File: src/rtl/xdma_burst_splitter.sv
// Purpose : splits one xDMA write request into page-safe AXI INCR bursts (AW + W descriptor pairs).
// Latency : first descriptor valid 1 cycle after request accept; back-to-back bursts without bubbles.
// Backpr. : descriptor held stable while burst_ready_i=0; no new request until req_done_o of the last.
//
// Ports:
//   clk_i, rst_i (synchronous, active-high)
//   req_*_i / req_valid_i / req_ready_o : request descriptor in, valid/ready handshake
//   aw_*_o, w_*_o, burst_valid_o / burst_ready_i : one AW/W descriptor pair per burst
//   w_done_i : W path finished the final burst; req_done_o : one-cycle completion pulse
//   stat_bursts_o, stat_split_o : present only when XDMA_SPLITTER_STATS_EN is defined
//
// Optional build macro: XDMA_SPLITTER_STATS_EN adds the burst / page-split statistics counters.

module xdma_burst_splitter #(
    parameter int DataWidth     = 512,
    parameter int AddrWidth     = 48,
    parameter int LenWidth      = 32,
    parameter int IdWidth       = 4,
    parameter int PageSize      = 4096,
    parameter int MaxBurstBeats = 256
) (
    input  logic                 clk_i,
    input  logic                 rst_i,

    input  logic [IdWidth-1:0]   req_id_i,
    input  logic [AddrWidth-1:0] req_addr_i,
    input  logic [LenWidth-1:0]  req_len_i,
    input  logic                 req_write_data_i,
    input  logic                 req_valid_i,
    output logic                 req_ready_o,

    output logic [IdWidth-1:0]   aw_id_o,
    output logic [AddrWidth-1:0] aw_addr_o,
    output logic [7:0]           aw_len_o,
    output logic [2:0]           aw_size_o,
    output logic [1:0]           aw_burst_o,
    output logic [8:0]           w_num_beats_o,
    output logic                 w_is_single_o,
    output logic                 w_is_write_data_o,
    output logic                 burst_valid_o,
`ifdef XDMA_SPLITTER_STATS_EN
    output logic [31:0]          stat_bursts_o,
    output logic [31:0]          stat_split_o,
`endif
    input  logic                 burst_ready_i,

    input  logic                 w_done_i,
    output logic                 req_done_o
);

    localparam int StrbWidth = DataWidth / 8;
    localparam int SizeLog   = $clog2(StrbWidth);
    localparam int PageBits  = $clog2(PageSize);
    localparam int PageBeats = PageSize / StrbWidth;
    localparam int EffMax    = (MaxBurstBeats < PageBeats) ? MaxBurstBeats : PageBeats;

    // Page arithmetic is done in PageBits+1 bits so that a full page (offset 0) is representable.
    localparam logic [PageBits:0]    PAGE_BYTES = (PageBits + 1)'(PageSize);
    localparam logic [PageBits:0]    EFF_MAX_P  = (PageBits + 1)'(EffMax);
    localparam logic [AddrWidth-1:0] ADDR_MASK  = ~AddrWidth'(StrbWidth - 1);

    typedef enum logic [1:0] {
        IDLE      = 2'd0,
        BUSY      = 2'd1,
        WAIT_DONE = 2'd2
    } state_e;

    state_e                state_q, state_d;
    logic [IdWidth-1:0]    id_q, id_d;
    logic [AddrWidth-1:0]  addr_q, addr_d;
    logic [LenWidth-1:0]   rem_q, rem_d;
    logic                  wdat_q, wdat_d;
    logic                  done_q, done_d;

    // ------------------------------------------------------------------
    // Burst sizing, purely from registered state so the descriptor is
    // stable for as long as the consumer stalls.
    // ------------------------------------------------------------------
    logic [PageBits:0] page_left_bytes;
    logic [PageBits:0] page_left_beats;
    logic [PageBits:0] cap_beats;
    logic              page_lim;
    logic              rem_lim;
    logic [8:0]        n_beats;
    logic              split_by_page;
    logic              last_burst;
    logic              busy;
    logic              burst_hs;

    always_comb begin
        // addr_q is beat aligned, so the byte distance to the page end is a whole number of beats.
        page_left_bytes = PAGE_BYTES - {1'b0, addr_q[PageBits-1:0]};
        page_left_beats = page_left_bytes >> SizeLog;
        page_lim        = (page_left_beats < EFF_MAX_P);
        cap_beats       = page_lim ? page_left_beats : EFF_MAX_P;
        rem_lim         = (rem_q < LenWidth'(cap_beats));
        // cap_beats <= EffMax <= 256, and in the rem_lim case rem_q is even smaller, so 9 bits suffice.
        n_beats         = rem_lim ? 9'(rem_q) : 9'(cap_beats);
        // Counted as a page split only when the page end is strictly the tightest limit.
        split_by_page   = page_lim && (rem_q > LenWidth'(cap_beats));
        last_burst      = (rem_q == LenWidth'(n_beats));
    end

    assign busy     = (state_q == BUSY);
    assign burst_hs = busy && burst_ready_i;

    // ------------------------------------------------------------------
    // Next-state logic
    // ------------------------------------------------------------------
    always_comb begin
        state_d = state_q;
        id_d    = id_q;
        addr_d  = addr_q;
        rem_d   = rem_q;
        wdat_d  = wdat_q;
        done_d  = 1'b0;

        unique case (state_q)
            IDLE: begin
                if (req_valid_i) begin
                    if (req_len_i != '0) begin
                        id_d    = req_id_i;
                        addr_d  = req_addr_i & ADDR_MASK;
                        rem_d   = req_len_i;
                        wdat_d  = req_write_data_i;
                        state_d = BUSY;
                    end else begin
                        // Empty request: accepted and completed without touching the bus.
                        done_d = 1'b1;
                    end
                end
            end
            BUSY: begin
                if (burst_ready_i) begin
                    rem_d  = rem_q - LenWidth'(n_beats);
                    // Wraps silently at the top of the address space.
                    addr_d = addr_q + (AddrWidth'(n_beats) << SizeLog);
                    if (last_burst) begin
                        state_d = WAIT_DONE;
                    end
                end
            end
            WAIT_DONE: begin
                if (w_done_i) begin
                    done_d  = 1'b1;
                    state_d = IDLE;
                end
            end
            default: begin
                state_d = IDLE;
            end
        endcase
    end

    always_ff @(posedge clk_i) begin
        if (rst_i) begin
            state_q <= IDLE;
            id_q    <= '0;
            addr_q  <= '0;
            rem_q   <= '0;
            wdat_q  <= 1'b0;
            done_q  <= 1'b0;
        end else begin
            state_q <= state_d;
            id_q    <= id_d;
            addr_q  <= addr_d;
            rem_q   <= rem_d;
            wdat_q  <= wdat_d;
            done_q  <= done_d;
        end
    end

    // ------------------------------------------------------------------
    // Outputs. Variable descriptor fields read as zero outside BUSY so
    // idle/reset values are clean; size and burst type are fixed.
    // ------------------------------------------------------------------
    always_comb begin
        req_ready_o       = (state_q == IDLE);
        burst_valid_o     = busy;
        req_done_o        = done_q;
        aw_size_o         = 3'(SizeLog);
        aw_burst_o        = 2'b01;
        aw_id_o           = '0;
        aw_addr_o         = '0;
        aw_len_o          = '0;
        w_num_beats_o     = '0;
        w_is_single_o     = 1'b0;
        w_is_write_data_o = 1'b0;
        if (busy) begin
            aw_id_o           = id_q;
            aw_addr_o         = addr_q;
            aw_len_o          = 8'(n_beats - 9'd1);
            w_num_beats_o     = n_beats;
            w_is_single_o     = (n_beats == 9'd1);
            w_is_write_data_o = wdat_q;
        end
    end

`ifdef XDMA_SPLITTER_STATS_EN
    // ------------------------------------------------------------------
    // Statistics: saturating counters of burst handshakes and page splits.
    // ------------------------------------------------------------------
    logic [31:0] stat_bursts_q, stat_bursts_d;
    logic [31:0] stat_split_q, stat_split_d;

    always_comb begin
        stat_bursts_d = stat_bursts_q;
        stat_split_d  = stat_split_q;
        if (burst_hs) begin
            if (stat_bursts_q != 32'hFFFF_FFFF) begin
                stat_bursts_d = stat_bursts_q + 32'd1;
            end
            if (split_by_page && (stat_split_q != 32'hFFFF_FFFF)) begin
                stat_split_d = stat_split_q + 32'd1;
            end
        end
    end

    always_ff @(posedge clk_i) begin
        if (rst_i) begin
            stat_bursts_q <= '0;
            stat_split_q  <= '0;
        end else begin
            stat_bursts_q <= stat_bursts_d;
            stat_split_q  <= stat_split_d;
        end
    end

    assign stat_bursts_o = stat_bursts_q;
    assign stat_split_o  = stat_split_q;
`else
    // Handshake and split detection only feed the statistics block.
    logic unused_stats;
    assign unused_stats = burst_hs ^ split_by_page;
`endif

endmodule

File: config.mk
export PLATFORM = asap7
export DESIGN_NAME = xdma_burst_splitter
export DESIGN_NICKNAME = d
export VERILOG_FILES = /design/src/rtl/xdma_burst_splitter.sv
export SDC_FILE = /design/constraint.sdc
export NUM_CORES = 1
export LEC_CHECK = 0
export CAP_MARGIN = 20
export CORE_MARGIN = 2.5
export CORE_UTILIZATION = 34
export CORNER = TC
export CTS_CLUSTER_DIAMETER = 10
export CTS_CLUSTER_SIZE = 10
export DETAILED_ROUTE_END_ITERATION = 7
export DONT_BUFFER_PORTS = 1
export GPL_TIMING_DRIVEN = 1
export PLACE_DENSITY = 0.49
export SYNTH_ARGS = -nofsm -noshare
export SYNTH_HDL_FRONTEND = slang
export SYNTH_SLANG_ARGS = --single-unit
File: constraint.sdc
# times in ps, capacitances in fF
create_clock -name clk_i -period 630 [get_ports clk_i]
set_input_delay 63 -clock clk_i [delete_from_list [all_inputs] [get_ports clk_i]]
set_output_delay 63 -clock clk_i [all_outputs]
set_load 5 [all_outputs]
File: asap7_excerpts/config.mk
# Excerpt of asap7/config.mk
# A value set with ?= is a default, which the design's own settings replace.
export DONT_USE_CELLS          = *x1p*_ASAP7* *xp*_ASAP7*
export DONT_USE_CELLS          += SDF* ICG*
export PLACE_DENSITY ?= 0.60
export MIN_ROUTING_LAYER       ?= M2
export MIN_CLK_ROUTING_LAYER   ?= M4
export MAX_ROUTING_LAYER       ?= M7
File: asap7_excerpts/tech.lef
# Excerpt of asap7/lef/asap7_tech_1x_201209.lef
LAYER M2
  TYPE ROUTING ;
  DIRECTION HORIZONTAL ;
  WIDTH 0.018 ;
  PITCH 0.045 0.036 ;
END M2
LAYER M3
  TYPE ROUTING ;
  DIRECTION VERTICAL ;
  PITCH 0.036 ;
  WIDTH 0.018 ;
END M3
LAYER M4
  TYPE ROUTING ;
  DIRECTION HORIZONTAL ;
  PITCH 0.048 ;
  WIDTH 0.024 ;
END M4
LAYER M5
  TYPE ROUTING ;
  DIRECTION VERTICAL ;
  PITCH 0.048 ;
  WIDTH 0.024 ;
END M5
LAYER M6
  TYPE ROUTING ;
  DIRECTION HORIZONTAL ;
  PITCH 0.064 ;
  WIDTH 0.032 ;
END M6
LAYER M7
  TYPE ROUTING ;
  DIRECTION VERTICAL ;
  PITCH 0.064 ;
  WIDTH 0.032 ;
  TYPE ROUTING ;
  DIRECTION VERTICAL ;
END M7
# Excerpt of asap7/lef/asap7sc7p5t_28_R_1x_220121a.lef
SITE asap7sc7p5t
  CLASS CORE ;
  SIZE 0.054 BY 0.270 ;
END asap7sc7p5t
File: asap7_excerpts/setRC.tcl
# Excerpt of asap7/setRC.tcl
# Resistance in kohm and capacitance in fF, per um of wire. Final timing uses extracted values instead.
set_layer_rc -layer M2 -resistance 4.62311E-02 -capacitance 1.84542E-01
set_layer_rc -layer M3 -resistance 3.63251E-02 -capacitance 1.53955E-01
set_layer_rc -layer M4 -resistance 2.03083E-02 -capacitance 1.89434E-01
set_layer_rc -layer M5 -resistance 1.93005E-02 -capacitance 1.71593E-01
set_layer_rc -layer M6 -resistance 1.18619E-02 -capacitance 1.76146E-01
set_layer_rc -layer M7 -resistance 1.25311E-02 -capacitance 1.47030E-01
set_wire_rc -signal -resistance 3.23151E-02 -capacitance 1.73323E-01
set_wire_rc -clock -resistance 5.13971E-02 -capacitance 1.44549E-01
File: asap7_excerpts/cells.lib
/* An excerpt, not the whole library; the values are those that the flow read. It holds, for a
   selection of cell families, the type with the most total area after synthesis of the first run.
   Some cells of the worst setup path after layout of the first run are included. Some of that
   path's arcs have their delay table, with only the index points near the path's slews and loads.
   Where several tables fit an arc's edges, the slowest sets its delay; tables that set no delay on
   this path are left out. All files have the units and conditions of the first. Other cells,
   attributes and tables are omitted. */
/* asap7/lib/NLDM/asap7sc7p5t_AO_RVT_TT_nldm_211120.lib.gz */
library (asap7sc7p5t_AO_RVT_TT_nldm_211120) {
  delay_model : table_lookup;
  capacitive_load_unit (1,ff);
  leakage_power_unit : "1pW";
  time_unit : "1ps";
  voltage_unit : "1V";
  input_threshold_pct_fall : 50;
  input_threshold_pct_rise : 50;
  nom_temperature : 25;
  nom_voltage : 0.7;
  output_threshold_pct_fall : 50;
  output_threshold_pct_rise : 50;
  slew_lower_threshold_pct_fall : 10;
  slew_lower_threshold_pct_rise : 10;
  slew_upper_threshold_pct_fall : 90;
  slew_upper_threshold_pct_rise : 90;
  operating_conditions (PVT_0P7V_25C) {
    process : 1;
    temperature : 25;
    voltage : 0.7;
  }
  lu_table_template (delay_template_7x7_x1) {
    variable_1 : input_net_transition;
    variable_2 : total_output_net_capacitance;
  }
  cell (AO21x1_ASAP7_75t_R) {
    area : 0.08748;
    leakage_power () {
      value : 121.333;
    }
    pin (Y) {
      direction : output;
      function : "(A1 * A2) + (B)";
      max_capacitance : 46.08;
      timing () {
        related_pin : "B";
        timing_sense : positive_unate;
        timing_type : combinational;
        when : "(!A1 * A2)";
        cell_fall (delay_template_7x7_x1) {
          index_1 ("5, 10, 20, 40");
          index_2 ("0.72, 1.44, 2.88");
          values ( \
            "20.81, 23.8612, 29.1279", \
            "22.0584, 25.1099, 30.3734", \
            "24.6174, 27.6486, 32.9208", \
            "28.9417, 32.0751, 37.433" \
          );
        }
      }
    }
    pin (A1) {
      direction : input;
      capacitance : 0.556025;
    }
    pin (A2) {
      direction : input;
      capacitance : 0.57002;
    }
    pin (B) {
      direction : input;
      capacitance : 0.570737;
    }
  }
}
/* asap7/lib/NLDM/asap7sc7p5t_INVBUF_RVT_TT_nldm_220122.lib.gz */
library (asap7sc7p5t_INVBUF_RVT_TT_nldm_211120) {
  lu_table_template (delay_template_7x7_x1) {
    variable_1 : input_net_transition;
    variable_2 : total_output_net_capacitance;
  }
  cell (BUFx2_ASAP7_75t_R) {
    area : 0.0729;
    leakage_power () {
      value : 136.426;
    }
    pin (Y) {
      direction : output;
      function : "A";
      max_capacitance : 92.16;
    }
    pin (A) {
      direction : input;
      capacitance : 0.534279;
    }
  }
  cell (BUFx3_ASAP7_75t_R) {
    area : 0.08748;
    pin (Y) {
      direction : output;
      function : "A";
      max_capacitance : 92.16;
      timing () {
        related_pin : "A";
        timing_sense : positive_unate;
        timing_type : combinational;
        cell_fall (delay_template_7x7_x1) {
          index_1 ("20, 40, 80");
          index_2 ("1.44, 2.88, 5.76");
          values ( \
            "22.0225, 24.2364, 27.9728", \
            "28.2286, 30.5576, 34.4179", \
            "36.802, 39.3076, 43.3931" \
          );
        }
      }
    }
    pin (A) {
      direction : input;
      capacitance : 0.62959;
    }
  }
}
/* asap7/lib/NLDM/asap7sc7p5t_OA_RVT_TT_nldm_211120.lib.gz */
library (asap7sc7p5t_OA_RVT_TT_nldm_211120) {
  lu_table_template (delay_template_7x7_x1) {
    variable_1 : input_net_transition;
    variable_2 : total_output_net_capacitance;
  }
  cell (OA33x2_ASAP7_75t_R) {
    area : 0.1458;
    pin (Y) {
      direction : output;
      function : "(A1 * B1) + (A1 * B2) + (A1 * B3) + (A2 * B1) + (A2 * B2) + (A2 * B3) + (A3 * B1) + (A3 * B2) + (A3 * B3)";
      max_capacitance : 92.16;
      timing () {
        related_pin : "B3";
        timing_sense : positive_unate;
        timing_type : combinational;
        when : "(A1 * !A2 * !A3 * !B1 * !B2)";
        cell_fall (delay_template_7x7_x1) {
          index_1 ("20, 40, 80");
          index_2 ("2.88, 5.76");
          values ( \
            "44.3079, 51.5717", \
            "50.374, 57.6281", \
            "61.0273, 68.4476" \
          );
        }
      }
    }
    pin (A1) {
      direction : input;
      capacitance : 0.515753;
    }
    pin (A2) {
      direction : input;
      capacitance : 0.48583;
    }
    pin (A3) {
      direction : input;
      capacitance : 0.550441;
    }
    pin (B1) {
      direction : input;
      capacitance : 0.548862;
    }
    pin (B2) {
      direction : input;
      capacitance : 0.529477;
    }
    pin (B3) {
      direction : input;
      capacitance : 0.585068;
    }
  }
}
/* asap7/lib/NLDM/asap7sc7p5t_SEQ_RVT_TT_nldm_220123.lib */
library (asap7sc7p5t_SEQ_RVT_TT_nldm_220123) {
  cell (DFFHQNx1_ASAP7_75t_R) {
    area : 0.2916;
    leakage_power () {
      value : 229.737;
    }
    pin (QN) {
      direction : output;
      function : "IQN";
      max_capacitance : 46.08;
    }
    pin (CLK) {
      direction : input;
      capacitance : 0.474736;
    }
    pin (D) {
      direction : input;
      capacitance : 0.558822;
    }
    ff (IQN,IQNN) {
      clocked_on : "CLK";
      next_state : "!D";
    }
  }
}
/* asap7/lib/NLDM/asap7sc7p5t_SIMPLE_RVT_TT_nldm_211120.lib.gz */
library (asap7sc7p5t_SIMPLE_RVT_TT_nldm_211120) {
  lu_table_template (delay_template_7x7_x1) {
    variable_1 : input_net_transition;
    variable_2 : total_output_net_capacitance;
  }
  cell (AND5x2_ASAP7_75t_R) {
    area : 0.2916;
    pin (Y) {
      direction : output;
      function : "(A * B * C * D * E)";
      max_capacitance : 368.64;
      timing () {
        related_pin : "D";
        timing_sense : positive_unate;
        timing_type : combinational;
        cell_fall (delay_template_7x7_x1) {
          index_1 ("40, 80");
          index_2 ("5.76, 11.52, 23.04");
          values ( \
            "47.4615, 57.4731, 76.5663", \
            "60.086, 70.1114, 89.2266" \
          );
        }
      }
    }
    pin (A) {
      direction : input;
      capacitance : 0.997415;
    }
    pin (B) {
      direction : input;
      capacitance : 0.948971;
    }
    pin (C) {
      direction : input;
      capacitance : 0.977818;
    }
    pin (D) {
      direction : input;
      capacitance : 0.947618;
    }
    pin (E) {
      direction : input;
      capacitance : 0.934934;
    }
  }
  cell (FAx1_ASAP7_75t_R) {
    area : 0.20412;
    pin (CON) {
      direction : output;
      function : "(!A * !B) + (!A * !CI) + (!B * !CI)";
      max_capacitance : 46.08;
      timing () {
        related_pin : "CI";
        timing_sense : negative_unate;
        timing_type : combinational;
        when : "(!A * B)";
        cell_rise (delay_template_7x7_x1) {
          index_1 ("10, 20, 40");
          index_2 ("2.88, 5.76");
          values ( \
            "37.3081, 60.1437", \
            "40.3977, 63.193", \
            "47.0042, 69.6555" \
          );
        }
      }
    }
    pin (SN) {
      direction : output;
      function : "(A * B * !CI) + (A * !B * CI) + (!A * B * CI) + (!A * !B * !CI)";
      max_capacitance : 46.08;
    }
    pin (A) {
      direction : input;
      capacitance : 1.82696;
    }
    pin (B) {
      direction : input;
      capacitance : 1.99671;
    }
    pin (CI) {
      direction : input;
      capacitance : 1.49446;
    }
  }
  cell (NOR2x1_ASAP7_75t_R) {
    area : 0.08748;
    leakage_power () {
      value : 82.0628;
    }
    pin (Y) {
      direction : output;
      function : "(!A * !B)";
      max_capacitance : 46.08;
      timing () {
        related_pin : "A";
        timing_sense : negative_unate;
        timing_type : combinational;
        cell_rise (delay_template_7x7_x1) {
          index_1 ("5, 10, 20, 40");
          index_2 ("0.72, 1.44");
          values ( \
            "9.49606, 12.3667", \
            "11.0345, 13.9278", \
            "13.4771, 16.6966", \
            "16.7342, 20.6124" \
          );
        }
      }
    }
    pin (A) {
      direction : input;
      capacitance : 1.00136;
    }
    pin (B) {
      direction : input;
      capacitance : 1.01718;
    }
  }
  cell (OR4x1_ASAP7_75t_R) {
    area : 0.10206;
    pin (Y) {
      direction : output;
      function : "(A) + (B) + (C) + (D)";
      max_capacitance : 46.08;
      timing () {
        related_pin : "B";
        timing_sense : positive_unate;
        timing_type : combinational;
        cell_fall (delay_template_7x7_x1) {
          index_1 ("20, 40");
          index_2 ("2.88, 5.76, 11.52");
          values ( \
            "48.1986, 59.2439, 78.9521", \
            "52.866, 63.899, 83.5631" \
          );
        }
      }
    }
    pin (A) {
      direction : input;
      capacitance : 0.596175;
    }
    pin (B) {
      direction : input;
      capacitance : 0.551855;
    }
    pin (C) {
      direction : input;
      capacitance : 0.547777;
    }
    pin (D) {
      direction : input;
      capacitance : 0.567232;
    }
  }
}
# [Word level (Yosys, flattened, before mapping)]
# Cells that the tools add are included.
[totals] regBits=88 inputBits=90 output_inout_bits=79 wordCells=53
[op_classes] n_addsub=4 n_lt_le_gt_ge=2 n_eq_ne=9 n_mux=26 reduce_logical=6
[ops] cell="$mux W48" n=4
[ops] cell="$mux W32" n=3
[ops] cell="$pmux W48 S2" n=1
[ops] cell="$pmux W32 S2" n=1
[ops] cell="$add A48 B15 Y48" n=1
[ops] cell="$eq A32 B9 Y1" n=1
[ops] cell="$lt A32 B7 Y1" n=1
[ops] cell="$reduce_bool A32 Y1" n=1
[ops] cell="$sub A32 B9 Y32" n=1
[ops] cell="$mux W9" n=2
[ops] cell="$sub A13 B12 Y13 const A" n=1
[ops] cell="$mux W2" n=5
[ops] cell="$eq A9 B1 Y1 const B" n=1
[ops] cell="$mux W8" n=1
[ops] cell="$sub A8 B1 Y8 const B" n=1
[ops] cell="$lt A7 B7 Y1 const B" n=1
[ops] cell="$mux W7" n=1
[ops] cell="$ne A2 B1 Y1 const B" n=3
[ops] cell="$pmux W2 S3" n=1
[ops] cell="$mux W1" n=5
[ops] cell="$reduce_and A5 Y1" n=1
[ops] cell="$mux W4" n=1
[ops] cell="$ne A2 B2 Y1 const B" n=2
[ops] cell="$reduce_and A4 Y1" n=1
[ops] cell="other kinds (6)" n=6

# [Depth between registers and ports, before layout]
# Gate-level depths: netlist of the first run.
[logic_depth] ltp_word=9 mapped_depth=19 depth_no_buf=15

# [Least setup slack after synthesis of the first run]
# Ideal clock, no wire load.
[synth_timing] path_type="flip-flop to flip-flop" from="register addr_q[7]" to="register addr_q[42]" setup_time_ps=20.1 t_arrival_ps=627.5 t_required_ps=609.9 path_slack_ps=-17.6 stages_incl_launch_ff=19 n_path_buf=3 synth_period_minus_slack_ps=647.6 cell_sequence="DFFHQNx1 BUFx3 NAND2x1 OA211x2 OAI21x1 AO211x2 BUFx6f AND3x1 AO21x1 BUFx2 FAx1 OA211x2 OR5x1 AOI22x1 OA33x2 OR4x1 OR3x1 AND3x1 OA211x2"
[synth_via] elab_chain_cells=8
[synth_lines] element="start: declaration" line="70" source="logic [AddrWidth-1:0] addr_q, addr_d;"
[synth_lines] element="start signal: assignment" line="166" source="addr_q <= addr_d;"
[synth_lines] element="$sub A13 B12 Y13" line="92" source="page_left_bytes = PAGE_BYTES - {1'b0, addr_q[PageBits-1:0]};"
[synth_lines] element="$lt A7 B7 Y1" line="94" source="page_lim = (page_left_beats < EFF_MAX_P);"
[synth_lines] element="$mux W7" line="95" source="cap_beats = page_lim ? page_left_beats : EFF_MAX_P;"
[synth_lines] element="$lt A32 B7 Y1" line="96" source="rem_lim = (rem_q < LenWidth'(cap_beats));"
[synth_lines] element="$mux W9" line="98" source="n_beats = rem_lim ? 9'(rem_q) : 9'(cap_beats);"
[synth_lines] element="$add A48 B15 Y48 *" line="137" source="addr_d = addr_q + (AddrWidth'(n_beats) << SizeLog);"
[synth_lines] element="$mux W48 *" line="134" source="if (burst_ready_i) begin"
[synth_lines] element="$pmux W48 S2 *" line="118" source="unique case (state_q)"
# Every way passes the cells marked *; elsewhere a longest branch is shown, timed or not. The select of a mux whose other input is x is not followed.
# A chain may end at the register's enable or synchronous reset.

# [Worst setup path after layout of the first run]
[layout_timing] from="register addr_q[6]" to="register addr_q[34]"
# Same word-level chain as after synthesis.

# [Use of the excerpt's cells after synthesis of the first run]
[synth_cells_by_type] cell="DFFHQNx1" n=82 total_area_um2=23.911
[synth_cells_by_type] cell="AO21x1" n=75 total_area_um2=6.561
[synth_cells_by_type] cell="BUFx2" n=82 total_area_um2=5.978
[synth_cells_by_type] cell="NOR2x1" n=62 total_area_um2=5.424
[synth_cells_by_type] cell="OR4x1" n=27 total_area_um2=2.756
[synth_cells_by_type] cell="AND5x2" n=1 total_area_um2=0.292
[synth_cells_by_type] cell="FAx1" n=1 total_area_um2=0.204
[synth_cells_by_type] cell="BUFx3" n=2 total_area_um2=0.175
[synth_cells_by_type] cell="OA33x2" n=1 total_area_um2=0.146
[synth_cells_by_type] cell="types not in the excerpt (39)" n=609 total_area_um2=61.017
[synth_cells_by_type] cell="all cells" n=942 total_area_um2=106.463

# [Slew, load and delay along the final worst setup path of the first run]
# With extracted wires. A load is pins plus wire; the timer also models wire resistance, so a delay can differ from the table's value at that load.
[layout_path_start] path_type="flip-flop to flip-flop" launch_clk_at_ps=67.3
[layout_path_arcs] cell="DFFHQNx1" arc="CLK to QN" edge_in_out="rise to fall" wire_delay_in_ps=0.0 input_transition_ps=27.2 fanout=4 output_load_fF=3.88 arc_delay_ps=70.0 out_arrival_ps=137.3
[layout_path_arcs] cell="AND5x2" arc="D to Y" edge_in_out="fall to fall" wire_delay_in_ps=0.6 input_transition_ps=43.1 fanout=6 output_load_fF=6.19 arc_delay_ps=48.1 out_arrival_ps=186.0
[layout_path_arcs] cell="AND2x4" arc="B to Y" edge_in_out="fall to fall" wire_delay_in_ps=1.7 input_transition_ps=29.4 fanout=4 output_load_fF=3.85 arc_delay_ps=27.4 out_arrival_ps=215.2
[layout_path_arcs] cell="AO221x2" arc="A1 to Y" edge_in_out="fall to fall" wire_delay_in_ps=0.5 input_transition_ps=12.1 fanout=4 output_load_fF=3.18 arc_delay_ps=41.7 out_arrival_ps=257.5
[layout_path_arcs] cell="OA211x2" arc="A2 to Y" edge_in_out="fall to fall" wire_delay_in_ps=0.5 input_transition_ps=21.1 fanout=3 output_load_fF=2.15 arc_delay_ps=38.0 out_arrival_ps=296.0
[layout_path_arcs] cell="AND3x1" arc="C to Y" edge_in_out="fall to fall" wire_delay_in_ps=0.1 input_transition_ps=18.3 fanout=1 output_load_fF=0.88 arc_delay_ps=20.5 out_arrival_ps=316.7
[layout_path_arcs] cell="AO21x1" arc="B to Y" edge_in_out="fall to fall" wire_delay_in_ps=0.1 input_transition_ps=10.5 fanout=2 output_load_fF=2.46 arc_delay_ps=28.8 out_arrival_ps=345.5
[layout_path_arcs] cell="FAx1" arc="CI to CON" edge_in_out="fall to rise" wire_delay_in_ps=0.3 input_transition_ps=21.9 fanout=4 output_load_fF=2.90 arc_delay_ps=41.0 out_arrival_ps=386.8
[layout_path_arcs] cell="AND4x1" arc="A to Y" edge_in_out="rise to rise" wire_delay_in_ps=0.5 input_transition_ps=69.0 fanout=1 output_load_fF=0.55 arc_delay_ps=39.5 out_arrival_ps=426.8
[layout_path_arcs] cell="OR5x1" arc="D to Y" edge_in_out="rise to rise" wire_delay_in_ps=0.0 input_transition_ps=14.0 fanout=1 output_load_fF=1.10 arc_delay_ps=23.6 out_arrival_ps=450.4
[layout_path_arcs] cell="AOI22x1" arc="B1 to Y" edge_in_out="rise to fall" wire_delay_in_ps=0.1 input_transition_ps=14.7 fanout=3 output_load_fF=2.31 arc_delay_ps=16.1 out_arrival_ps=466.6
[layout_path_arcs] cell="OA33x2" arc="B3 to Y" edge_in_out="fall to fall" wire_delay_in_ps=0.3 input_transition_ps=23.6 fanout=6 output_load_fF=4.96 arc_delay_ps=49.7 out_arrival_ps=516.6
[layout_path_arcs] cell="OR4x1" arc="B to Y" edge_in_out="fall to fall" wire_delay_in_ps=1.8 input_transition_ps=32.4 fanout=4 output_load_fF=4.32 arc_delay_ps=55.9 out_arrival_ps=574.3
[layout_path_arcs] cell="BUFx3" arc="A to Y" edge_in_out="fall to fall" wire_delay_in_ps=1.1 input_transition_ps=41.6 fanout=3 output_load_fF=2.45 arc_delay_ps=30.1 out_arrival_ps=605.6
[layout_path_arcs] cell="NOR2x1" arc="A to Y" edge_in_out="fall to rise" wire_delay_in_ps=0.2 input_transition_ps=11.5 fanout=1 output_load_fF=0.68 arc_delay_ps=11.2 out_arrival_ps=617.0
[layout_path_arcs] cell="AND4x1" arc="D to Y" edge_in_out="rise to rise" wire_delay_in_ps=0.0 input_transition_ps=14.4 fanout=1 output_load_fF=0.67 arc_delay_ps=30.8 out_arrival_ps=647.9
[layout_path_arcs] cell="OR3x1" arc="B to Y" edge_in_out="rise to rise" wire_delay_in_ps=0.1 input_transition_ps=15.0 fanout=1 output_load_fF=0.81 arc_delay_ps=17.5 out_arrival_ps=665.4
[layout_capture] t_arrival_ps=665.5 t_required_ps=685.2 path_slack_ps=19.8

==> results of run 1 <==
==> logic make-up after synthesis <==
| kind of cell | synth area share |
|---|---|
| buffers and inverters | 0.111 |
| adders and majority gates | 0.00315 |
| xor gates and xnor gates | 0.0529 |
| DFF | 0.225 |
| and+or+nand+nor | 0.297 |
| other | 0.000822 |
| AOI/OAI and AO/OA | 0.311 |
==> worst max-delay path: cells and delay by family, from the launching register on <==
family                     cells  cell delay [ps]
DFF                            1               70
buffers and inverters          1               30
AOI/OAI and AO/OA              5              174
and+or+nand+nor                9              275
adders and majority gates      1               41
==> layer usage <==
| layer | vias to the layer above | global-route usage |
|---|---|---|
| M4 | 120 | 0.0353 |
| M6 | 0 | 0 |
| M2 | 4980 | 0.172 |
| M1 | 3336 | - |
| M5 | 0 | 0.0356 |
| M7 | - | 0 |
| M3 | 532 | 0.137 |
==> report_power, final <==
group          switching, W  internal (W)
sequential        0.0000388      0.000204
combinational      0.000276      0.000244
clock             0.0000576     0.0000434
total              0.000372      0.000491
==> per-stage QoR <==
step / cell area [um2] / total power, W / hold WS [ps]
after detailed placement: 108 / 0.000758 / 65.4
after floorplan: 107 / 0.000702 / 67.1
final: 111 / 0.000863 / 5.52
after global placement: 108 / 0.000759 / 65.7
after global routing: 111 / 0.000898 / 0.475
after CTS: 110 / 0.000858 / 0.892
==> repair_timing <==
item	4_1_cts	5_1_grt
gates resized for setup	0	1
setup buffers	0	7
hold endpoints to repair	17	2
hold buffers	5	1
setup endpoints to repair	0	6
==> path summary, 6_finish.rpt <==
| kind | to | cells past startpoint | slack (ps) | from |
|---|---|---|---|---|
| max reg2reg | addr_q[34]$_SDFFE_PP0P_ | 16 | 20 | addr_q[6]$_SDFFE_PP0P_ |
| min reg2reg | rem_q[17]$_SDFFE_PP0P_ | 2 | 74 | rem_q[17]$_SDFFE_PP0P_ |
| min | addr_q[17]$_SDFFE_PP0P_ | 2 | 6 | rst_i |
| max | addr_q[34]$_SDFFE_PP0P_ | 16 | 20 | addr_q[6]$_SDFFE_PP0P_ |
==> cells in the mapped netlist (all sizes together), types with 2 or more instances <==
cell	n
AO31	2
INV	100
AO211	2
OR4	27
DFFHQN	82
AOI211	5
AO221	32
XOR2	7
AOI21	25
OAI21	25
OR2	17
AND2	31
AND5	6
OR3	44
AND4	15
NOR2	62
BUF	93
NAND3	3
AO22	6
OA31	2
AND3	63
AO32	32
OA21	44
NAND2	52
NOR3	2
OA211	33
OA22	2
OR5	17
XNOR2	28
AO21	76
==> state kept, by name, indices dropped and copies added, names as in the netlist <==
| name | cells |
|---|---|
| addr_q | 42 |
| rem_q | 32 |
| id_q | 4 |
| state_q | 2 |
| req_done_o | 1 |
| wdat_q | 1 |
==> area by class of cell <==
| type | instances | area [um2] |
|---|---|---|
| fillers | 1564 | 194 |
| clock inverters | 1 | 0.0729 |
| well taps | 128 | 3.73 |
| inverters | 100 | 4.40 |
| multi-input cells | 665 | 70.7 |
| tie cells | 13 | 0.569 |
| clock buffers | 15 | 1.57 |
| repair buffers | 60 | 5.48 |
| flip-flops and latches | 82 | 23.9 |
==> qor.txt, run 1 <==
status = complete, no violations
Num CTS Buffers = 9
post-synthesis sequential area ratio = 0.225
Clk pin slew, worst setup/hold paths = 28 ps
drt first-iter violations = 207
final setup margin = 19.8 ps
clock root cell = BUFx4
routed length on M4 = 374 um
post-synthesis async set-or-reset flop share = 0
top layer in use = M5
ratio of cells with drive above 1 in the final layout = 0.276
worst-margin pin slew = 209 ps
Yosys reg bits = 82
Area contributors post-synth = DFFHQNx1 (22%), AO21x1 (6.2%), BUFx2 (5.6%)
final hold vios = 0
final setup fails = 0
Peak VDD IR = 2.02 mV
first-pass GRT wire length = 4880 um
non-filler cells, final = 1064
Rows = 64
WL M2 = 1370 um
Final Skew = 4.79 ps
Cell Chain, Critical Path = AND5x2, AND2x4, AO221x2, OA211x2, AND3x1, AO21x1, FAx1, AND4x1, OR5x1, AOI22x1, OA33x2, OR4x1, BUFx3, NOR2x1, AND4x1, OR3x1
Most used DFF post-synth = DFFHQNx1
Yosys Warn Count = 1
most frequent cells in the layout = INVx1 (98), DFFHQNx1 (80), AO21x1 (75)
Total Wirelength = 3470 um
commonest non-fill, non-tap cell in the layout = INVx1
Period minus WS final = 610 ps
Vias/cell = 8.43
Critical Path RT = 685 ps
critical path class = reg2reg
Final Cycle Share = 0.969
Overflow after GRT = 0
PortBufs = 0
CTS sink count = 82
cell mode on critical path = AND4x1
P&R area growth vs syn = 3.81%
CTS tree = done
Placer Congestion = 0.560
Starting Density = 0.350
synthesized instance count = 942
Critical Path Sink Type = register
M3 wirelength from detailed routing = 1470 um
Final TNS setup = 0 ps
GRT Overall Usage = 0.0772
Max Slew Vio Count = 0
Clk Latency, worst-skew pair = 67 ps
largest net degree at the start of global routing = 72
pre-CTS WS = 14.8 ps
PwrDens = 7810 mW/mm2
# Max-Cap Violations = 0
detailed-placement wirelength estimate = 2500 um
vias in the first global route = 7753
H-tree levels = 3
Max clock buf depth = 2
area leader, netlist = DFFHQNx1
# placed instances = 1035
Slew headroom = 0.347
Crit-path slowest cell = DFFHQNx1
Min-Delay Path Class = in2reg
CP Max Fanout = 6
diode count = 0
WP data arrival = 665 ps
chip height = 22.7 um
Post-Synthesis Cell Area = 106 um2
fin nets = 1022
DRC violations left = 0
Ports = 169
post-detailed-route wirelength per cell = 3.26 um
post-synth top area share = 0.225
1st-pass router iterations = 6
Max Fclk = 1640 MHz
via total after detailed routing = 8968
Mapped Avg Cell Area = 0.113 um2
RSZ-0062 raised after global routing = false
Core Area = 304 um2
Detail Route Antenna Nets = 0
CP Launch Type = register
Die Wd = 22.7 um
max incr delay on CP = 70 ps
Lkg Pwr = 88.5 nW
die area = 515 um2
post-synthesis cell type count = 48
fin util = 0.363
Note: power is estimated with default switching activity, not from simulation.
==> run 2, diff against run 1 <==
Clock period 630 ps to 490 ps, I/O delays scaled along.
==> run 2 against run 1 <==
  * Count of clock-buffer cells in the layout stayed put
  * Largest power group unchanged
  * Sequential share of layout area down 2.5 points
  * The run now ends with negative setup slack unresolved
  * Via count rose by 7.3%
  * Die area stayed put
  * Final cell count is 11% higher
  * Design area increased by 13%
  * Wire length increased by 4.4%
  * Non-clock buffer count grew 119
  * Hold slack worse by 0.93 ps
  * Sequential power rose by 27%
  * Sequential cell count is the same
  * Combinational power up 61%
==> qor.txt, run 2 (synthesis results as in run 1) <==
Min-Delay Path Depth = 3 (+1)
failing checks = negative setup slack
1st-pass router iterations = 4 (-2)
RSZ-0062 raised after global routing = true
Max clock buf depth = 2 (unchanged)
Critical Path RT = 546 ps (-140 ps)
via total after detailed routing = 9625 (+7.3%)
CP Max Fanout = 6 (unchanged)
Ports = 169 (unchanged)
Vias/cell = 8.13 (-3.6%)
Final Cycle Share = 1.19 (+0.220)
Num CTS Buffers = 9 (unchanged)
Reg2Reg Depth = 16 (unchanged)
clock root cell = BUFx4
largest net degree at the start of global routing = 71 (-1.4%)
fin nets = 1142 (+12%)
Overflow after GRT = 0 (unchanged)
CTS tree = done
Largest register FFs = 42 (unchanged)
Max Fclk = 1720 MHz (+4.8%)
Slew headroom = 0.322 (-0.0247)
DRC violations left = 0 (unchanged)
commonest non-fill, non-tap cell in the layout = BUFx3
Clk pin slew, worst setup/hold paths = 27 ps (about the same)
final setup margin = -92.2 ps (-112 ps)
Reg area = 23.9 um2 (unchanged)
Hold Worst Slack = 4.59 ps (-0.928 ps)
Peak VDD IR = 2.58 mV (+28%)
CP Launch Type = register
cell mode on critical path = AND4x1
WP data arrival = 638 ps (-28 ps)
HP Start = rst_i
drt first-iter violations = 253 (+22%)
PortBufs = 0 (unchanged)
Top reg by flops = addr_q
P&R area growth vs syn = 17.4%
CTS sink count = 82 (unchanged)
Max Slew Vio Count = 0 (unchanged)
CP Buf/Inv Count = 1 (unchanged)
chip height = 22.7 um (unchanged)
final hold vios = 0 (unchanged)
non-filler cells, final = 1184 (+11%)
die area = 515 um2 (unchanged)
pre-CTS WS = -102 ps (-117 ps)
H-tree levels = 3 (unchanged)
PwrDens = 10200 mW/mm2 (+31%)
Fill cells = 1571 (+0.45%)
final setup fails = 65 (+65)
detailed-placement wirelength estimate = 2630 um (+5.1%)
Cell Chain, Critical Path = AND5x2, XNOR2x2, NAND2x2, AO211x2, NAND3x2, AO21x2, FAx1, AND4x1, OR5x1, AOI22x1, OA33x2, OR4x1, BUFx3, NOR2x1, AND4x1, OR3x1
vias in the first global route = 8420 (+8.6%)
top flop regs = addr_q (42), rem_q (32), id_q (4)
Critical Path Sink Type = register
Min-Delay Path Class = in2reg
post-detailed-route wirelength per cell = 3.06 um (-6.2%)
most frequent cells in the layout = BUFx3 (127), INVx1 (97), DFFHQNx1 (80)
Top delay family on crit path = simple AND/OR/NAND/NOR gates
ratio of cells with drive above 1 in the final layout = 0.385 (+0.110)
status = complete, but fails checks
Die Wd = 22.7 um (unchanged)
Detail Route Antenna Nets = 0 (unchanged)
Lkg Pwr = 113 nW (+28%)
Starting Density = 0.350 (unchanged)
Total Wirelength = 3620 um (+4.4%)
first-pass GRT wire length = 5200 um (+6.4%)
Period minus WS final = 582 ps (-28.0 ps)
Rows = 64 (unchanged)
Final Skew = 5.51 ps (+0.720 ps)
CP startpoint = addr_q[8]$_SDFFE_PP0P_
Clk Latency, worst-skew pair = 68 ps (about the same)
worst-margin pin slew = 217 ps (+7.90 ps)
# Max-Cap Violations = 0 (unchanged)
# placed instances = 1117 (+7.9%)
critical path class = reg2reg
Core Area = 304 um2 (unchanged)
Crit-path slowest cell = DFFHQNx1
diode count = 0 (unchanged)
Crit path depth = 16 (unchanged)
reg2reg start = addr_q[8]$_SDFFE_PP0P_
max incr delay on CP = 72 ps (+2 ps)
area occupied by multi-input gates = 73.6 um2 (+4.0%)
GRT Overall Usage = 0.0815 (+0.00429)
Placer Congestion = 0.572 (+2.3%)
-- run 2: cell types whose count changed in the layout (fill, tap and decap cells not counted), moves of 9 or more --
cell    delta
AND2x2     -9
BUFx6f    +22
BUFx2     +18
NOR2x1    -10
BUFx3     +79
AND2x4     +9
NOR2x2    +10
-- run 2: final cells by class --
cell class / count / area share
Multi-Input combinational cell: 666 / 0.588
Sequential cell: 82 / 0.191
Timing Repair Buffer: 179 / 0.136
Inverter: 100 / 0.0354
Tap cell: 128 / 0.0299
Clock buffer: 15 / 0.0133
Tie cell: 13 / 0.00455
Clock inverter: 1 / 0.000583
-- run 2: where the power goes --
part	total [W]	switching [W]	leakage, nW	internal [W]
clock network	0.000134	0.0000734	2.11	0.0000606
registers	0.000307	0.0000448	18.6	0.000262
logic	0.000837	0.000410	92.6	0.000427
total	0.00128	0.000528	113	0.000749
-- run 2: metal layers --
layer	wire, um	share of wire	GRT usage
M2	1440	0.40	0.185
M3	1580	0.44	0.151
M4	379	0.10	0.0332
M5	221	0.061	0.0297
M6	0	0	0
M7	0	0	0
-- run 2: final timing paths --
path / to / slack, ps
setup / recovery: addr_q[34]$_SDFFE_PP0P_ / -92
hold / removal: addr_q[23]$_SDFFE_PP0P_ / 5
hold reg to reg: rem_q[21]$_SDFFE_PP0P_ / 75
setup reg to reg: addr_q[34]$_SDFFE_PP0P_ / -92
-- run 2: worst register-to-register path, stage delays in order (launching register included) --
cell and delay, ps:
DFFHQNx1 72, AND5x2 57, XNOR2x2 46, NAND2x2 16, AO211x2 34, NAND3x2 15
AO21x2 29, FAx1 35, AND4x1 38, OR5x1 24, AOI22x1 14, OA33x2 48
OR4x1 57, BUFx3 29, NOR2x1 11, AND4x1 31, OR3x1 17
-- run 2: timing repair --
action / 4_1_cts / 5_1_grt
pin swaps: 34 / 49
setup buffers: 16 / 13
hold endpoints to repair: 39 / 2
setup endpoints to repair: 44 / 62
resized for setup: 23 / 46
hold buffers: 22 / 2
gates cloned: 1 / 0
-- run 2: metrics by stage --
step / util / setup TNS [ps] / power (W) / instance area (um2)
final: 0.411 / -2803 / 0.00128 / 125
after global routing: 0.411 / -3743 / 0.00132 / 125
after CTS: 0.399 / -2004 / 0.00122 / 122
after detailed placement: 0.379 / -1627 / 0.00106 / 115
after global placement: 0.379 / -1509 / 0.00106 / 115
after floorplan: - / -1379 / 0.000905 / 107
==> run 3, diff against run 2 <==
Settings changed: SETUP_SLACK_MARGIN from default to 50.0.
==> run 3 against run 2 <==
  * Sequential power about the same
  * Clock power rose by 18%
  * The flow still finishes with violations (negative setup slack)
  * Critical path type unchanged
  * Worst setup slack lost 6.7 ps
  * Largest cell class unchanged
  * Global-route usage fell by 0.11 points
==> qor.txt, run 3 (synthesis results as in run 1) <==
status = complete, but fails checks
failing checks = negative setup slack
Overflow after GRT = 0 (unchanged)
Reg2Reg Depth = 16 (unchanged)
most frequent cells in the layout = BUFx3 (132), INVx1 (95), DFFHQNx1 (80)
Core Area = 304 um2 (unchanged)
Final Skew = 6.24 ps (+0.733 ps)
detailed-placement wirelength estimate = 2610 um (-0.82%)
DRC violations left = 0 (unchanged)
design area = 129 um2 (+3.1%)
Rows = 64 (unchanged)
Final TNS setup = -2114 ps (+689 ps)
Vias/cell = 8.08 (-0.62%)
H-tree levels = 3 (unchanged)
first-pass GRT wire length = 5160 um (-0.63%)
M4 Use GR = 0.0316 (-0.00166)
fin util = 0.424 (+0.0129)
CTS tree = done
Total Wirelength = 3620 um (about the same)
reg2reg start = addr_q[8]$_SDFFE_PP0P_
drt first-iter violations = 186 (-26%)
largest net degree at the start of global routing = 71 (unchanged)
Slew headroom = 0.316 (-0.00576)
via total after detailed routing = 9711 (+0.89%)
Min-Delay Path Class = in2reg
final setup fails = 50 (-23%)
vias in the first global route = 8397 (-0.27%)
placed instance area = 116 um2 (+0.53%)
Placer Congestion = 0.574 (+0.23%)
Ports = 169 (unchanged)
Starting Density = 0.350 (unchanged)
worst-margin pin slew = 219 ps (+1.84 ps)
Largest register FFs = 42 (unchanged)
Clk pin slew, worst setup/hold paths = 34 ps (+7 ps)
r2r setup slk = -99 ps (-7 ps)
Die Wd = 22.7 um (unchanged)
Clk Latency, worst-skew pair = 70 ps (+2 ps)
clock root cell = BUFx4
# Max-Cap Violations = 0 (unchanged)
Top reg by flops = addr_q
top flop regs = addr_q (42), rem_q (32), id_q (4)
chip height = 22.7 um (unchanged)
M2 usage = 0.191 (+0.00638)
WHS Endpoint = addr_q[35]$_SDFFE_PP0P_
Peak VDD IR = 2.23 mV (-14%)
Max Slew Vio Count = 0 (unchanged)
Fill cells = 1567 (-0.25%)
GRT Overall Usage = 0.0804 (-0.00108)
ratio of cells with drive above 1 in the final layout = 0.407 (+0.0215)
PortBufs = 0 (unchanged)
Period minus WS final = 589 ps (+6.70 ps)
end of the worst register-to-register path = addr_q[34]$_SDFFE_PP0P_
Max clock buf depth = 2 (unchanged)
WP data arrival = 647 ps (+9 ps)
Detail Route Antenna Nets = 0 (unchanged)
CP startpoint = addr_q[8]$_SDFFE_PP0P_
CP Max Fanout = 6 (unchanged)
Final Cycle Share = 1.20 (+0.0137)
PwrDens = 10200 mW/mm2 (about the same)
CTS sink count = 82 (unchanged)
RSZ-0062 raised after global routing = true
commonest non-fill, non-tap cell in the layout = BUFx3
final hold vios = 0 (unchanged)
global routing's busiest layer = M2
routing usage on M3 = 0.146 (-0.00468)
HP Start = req_addr_i[35]
1st-pass router iterations = 4 (unchanged)
CP Launch Type = register
Critical Path RT = 548 ps (+2 ps)
Num CTS Buffers = 9 (unchanged)
diode count = 0 (unchanged)
critical path class = reg2reg
Lkg Pwr = 118 nW (+4.6%)
P&R area growth vs syn = 21.1%
fin nets = 1160 (+1.6%)
Min-Delay Path Depth = 2 (-1)
die area = 515 um2 (unchanged)
Max Fclk = 1700 MHz (-1.1%)
final setup margin = -98.9 ps (-6.70 ps)
post-detailed-route wirelength per cell = 3.01 um (-1.5%)
Critical Path Sink Type = register
-- run 3: per-stage QoR --
| stage | hold WS, ps | std cells | setup WS (ps) | total power [W] |
|---|---|---|---|---|
| 2_1_floorplan | 59.6 | 953 | -122 | 0.000914 |
| 3_3_place_gp | 51.8 | 1117 | -94.8 | 0.00107 |
| 3_5_place_dp | 52.2 | 1117 | -97.8 | 0.00107 |
| 4_1_cts | 0.0305 | 1179 | -91.5 | 0.00127 |
| 5_1_grt | 0.0221 | 1202 | -111 | 0.00136 |
| 6_report | 3.63 | 1202 | -98.9 | 0.00132 |
-- run 3: final cells by class --
type	instances	area, um2	area share
tie cells	13	0.569	0.00441
repair buffers	197	18.7	0.145
clock inverters	6	1.56	0.0121
inverters	100	4.48	0.0347
well taps	128	3.73	0.0289
flip-flops and latches	82	23.9	0.186
multi-input cells	666	74.6	0.579
clock buffers	10	1.36	0.0105
-- run 3: worst max-delay path, cell delays in order (launching register included) --
cell and delay [ps]:
DFFHQNx1 78, AND4x2 55, AO32x1 30, AOI221x1 19
AO211x2 38, AND3x1 24, OR2x2 28, FAx1 37
AND4x1 38, OR5x1 25, AOI22x1 14, OA33x2 48
OR4x1 55, BUFx3 29, NOR2x1 11, AND4x1 30
OR3x1 16
-- run 3: per-layer routing --
layer  wire (um)  vias to the layer above
M7             0                        -
M2          1490                     5348
M1             -                     3613
M5           174                        0
M4           380                      101
M3          1570                      649
M6             0                        0
-- run 3: worst max path at each step --
stage	endpoint	slack [ps]	cells past startpoint
after floorplan	addr_q[42]$_SDFFE_PP0P_	-122	17
after global placement	addr_q[34]$_SDFFE_PP0P_	-95	16
after detailed placement	addr_q[34]$_SDFFE_PP0P_	-98	16
after CTS	addr_q[34]$_SDFFE_PP0P_	-92	17
after global routing	addr_q[34]$_SDFFE_PP0P_	-111	16
final	addr_q[34]$_SDFFE_PP0P_	-99	16
-- run 3: report_power, final --
group	leakage (nW)	internal, W	total, W	switching [W]
Combinational	97.1	0.000437	0.000856	0.000418
Sequential	18.6	0.000261	0.000305	0.0000433
Clock	2.76	0.0000638	0.000158	0.0000939
-- run 3: timing repair --
item / in CTS / in global routing
setup buffers: 15 / 21
cloned: 1 / 0
resized for setup: 42 / 46
endpoints found under the hold margin: 43 / 2
pin swaps: 46 / 84
hold buffers: 30 / 2
setup endpoints to repair: 73 / 80
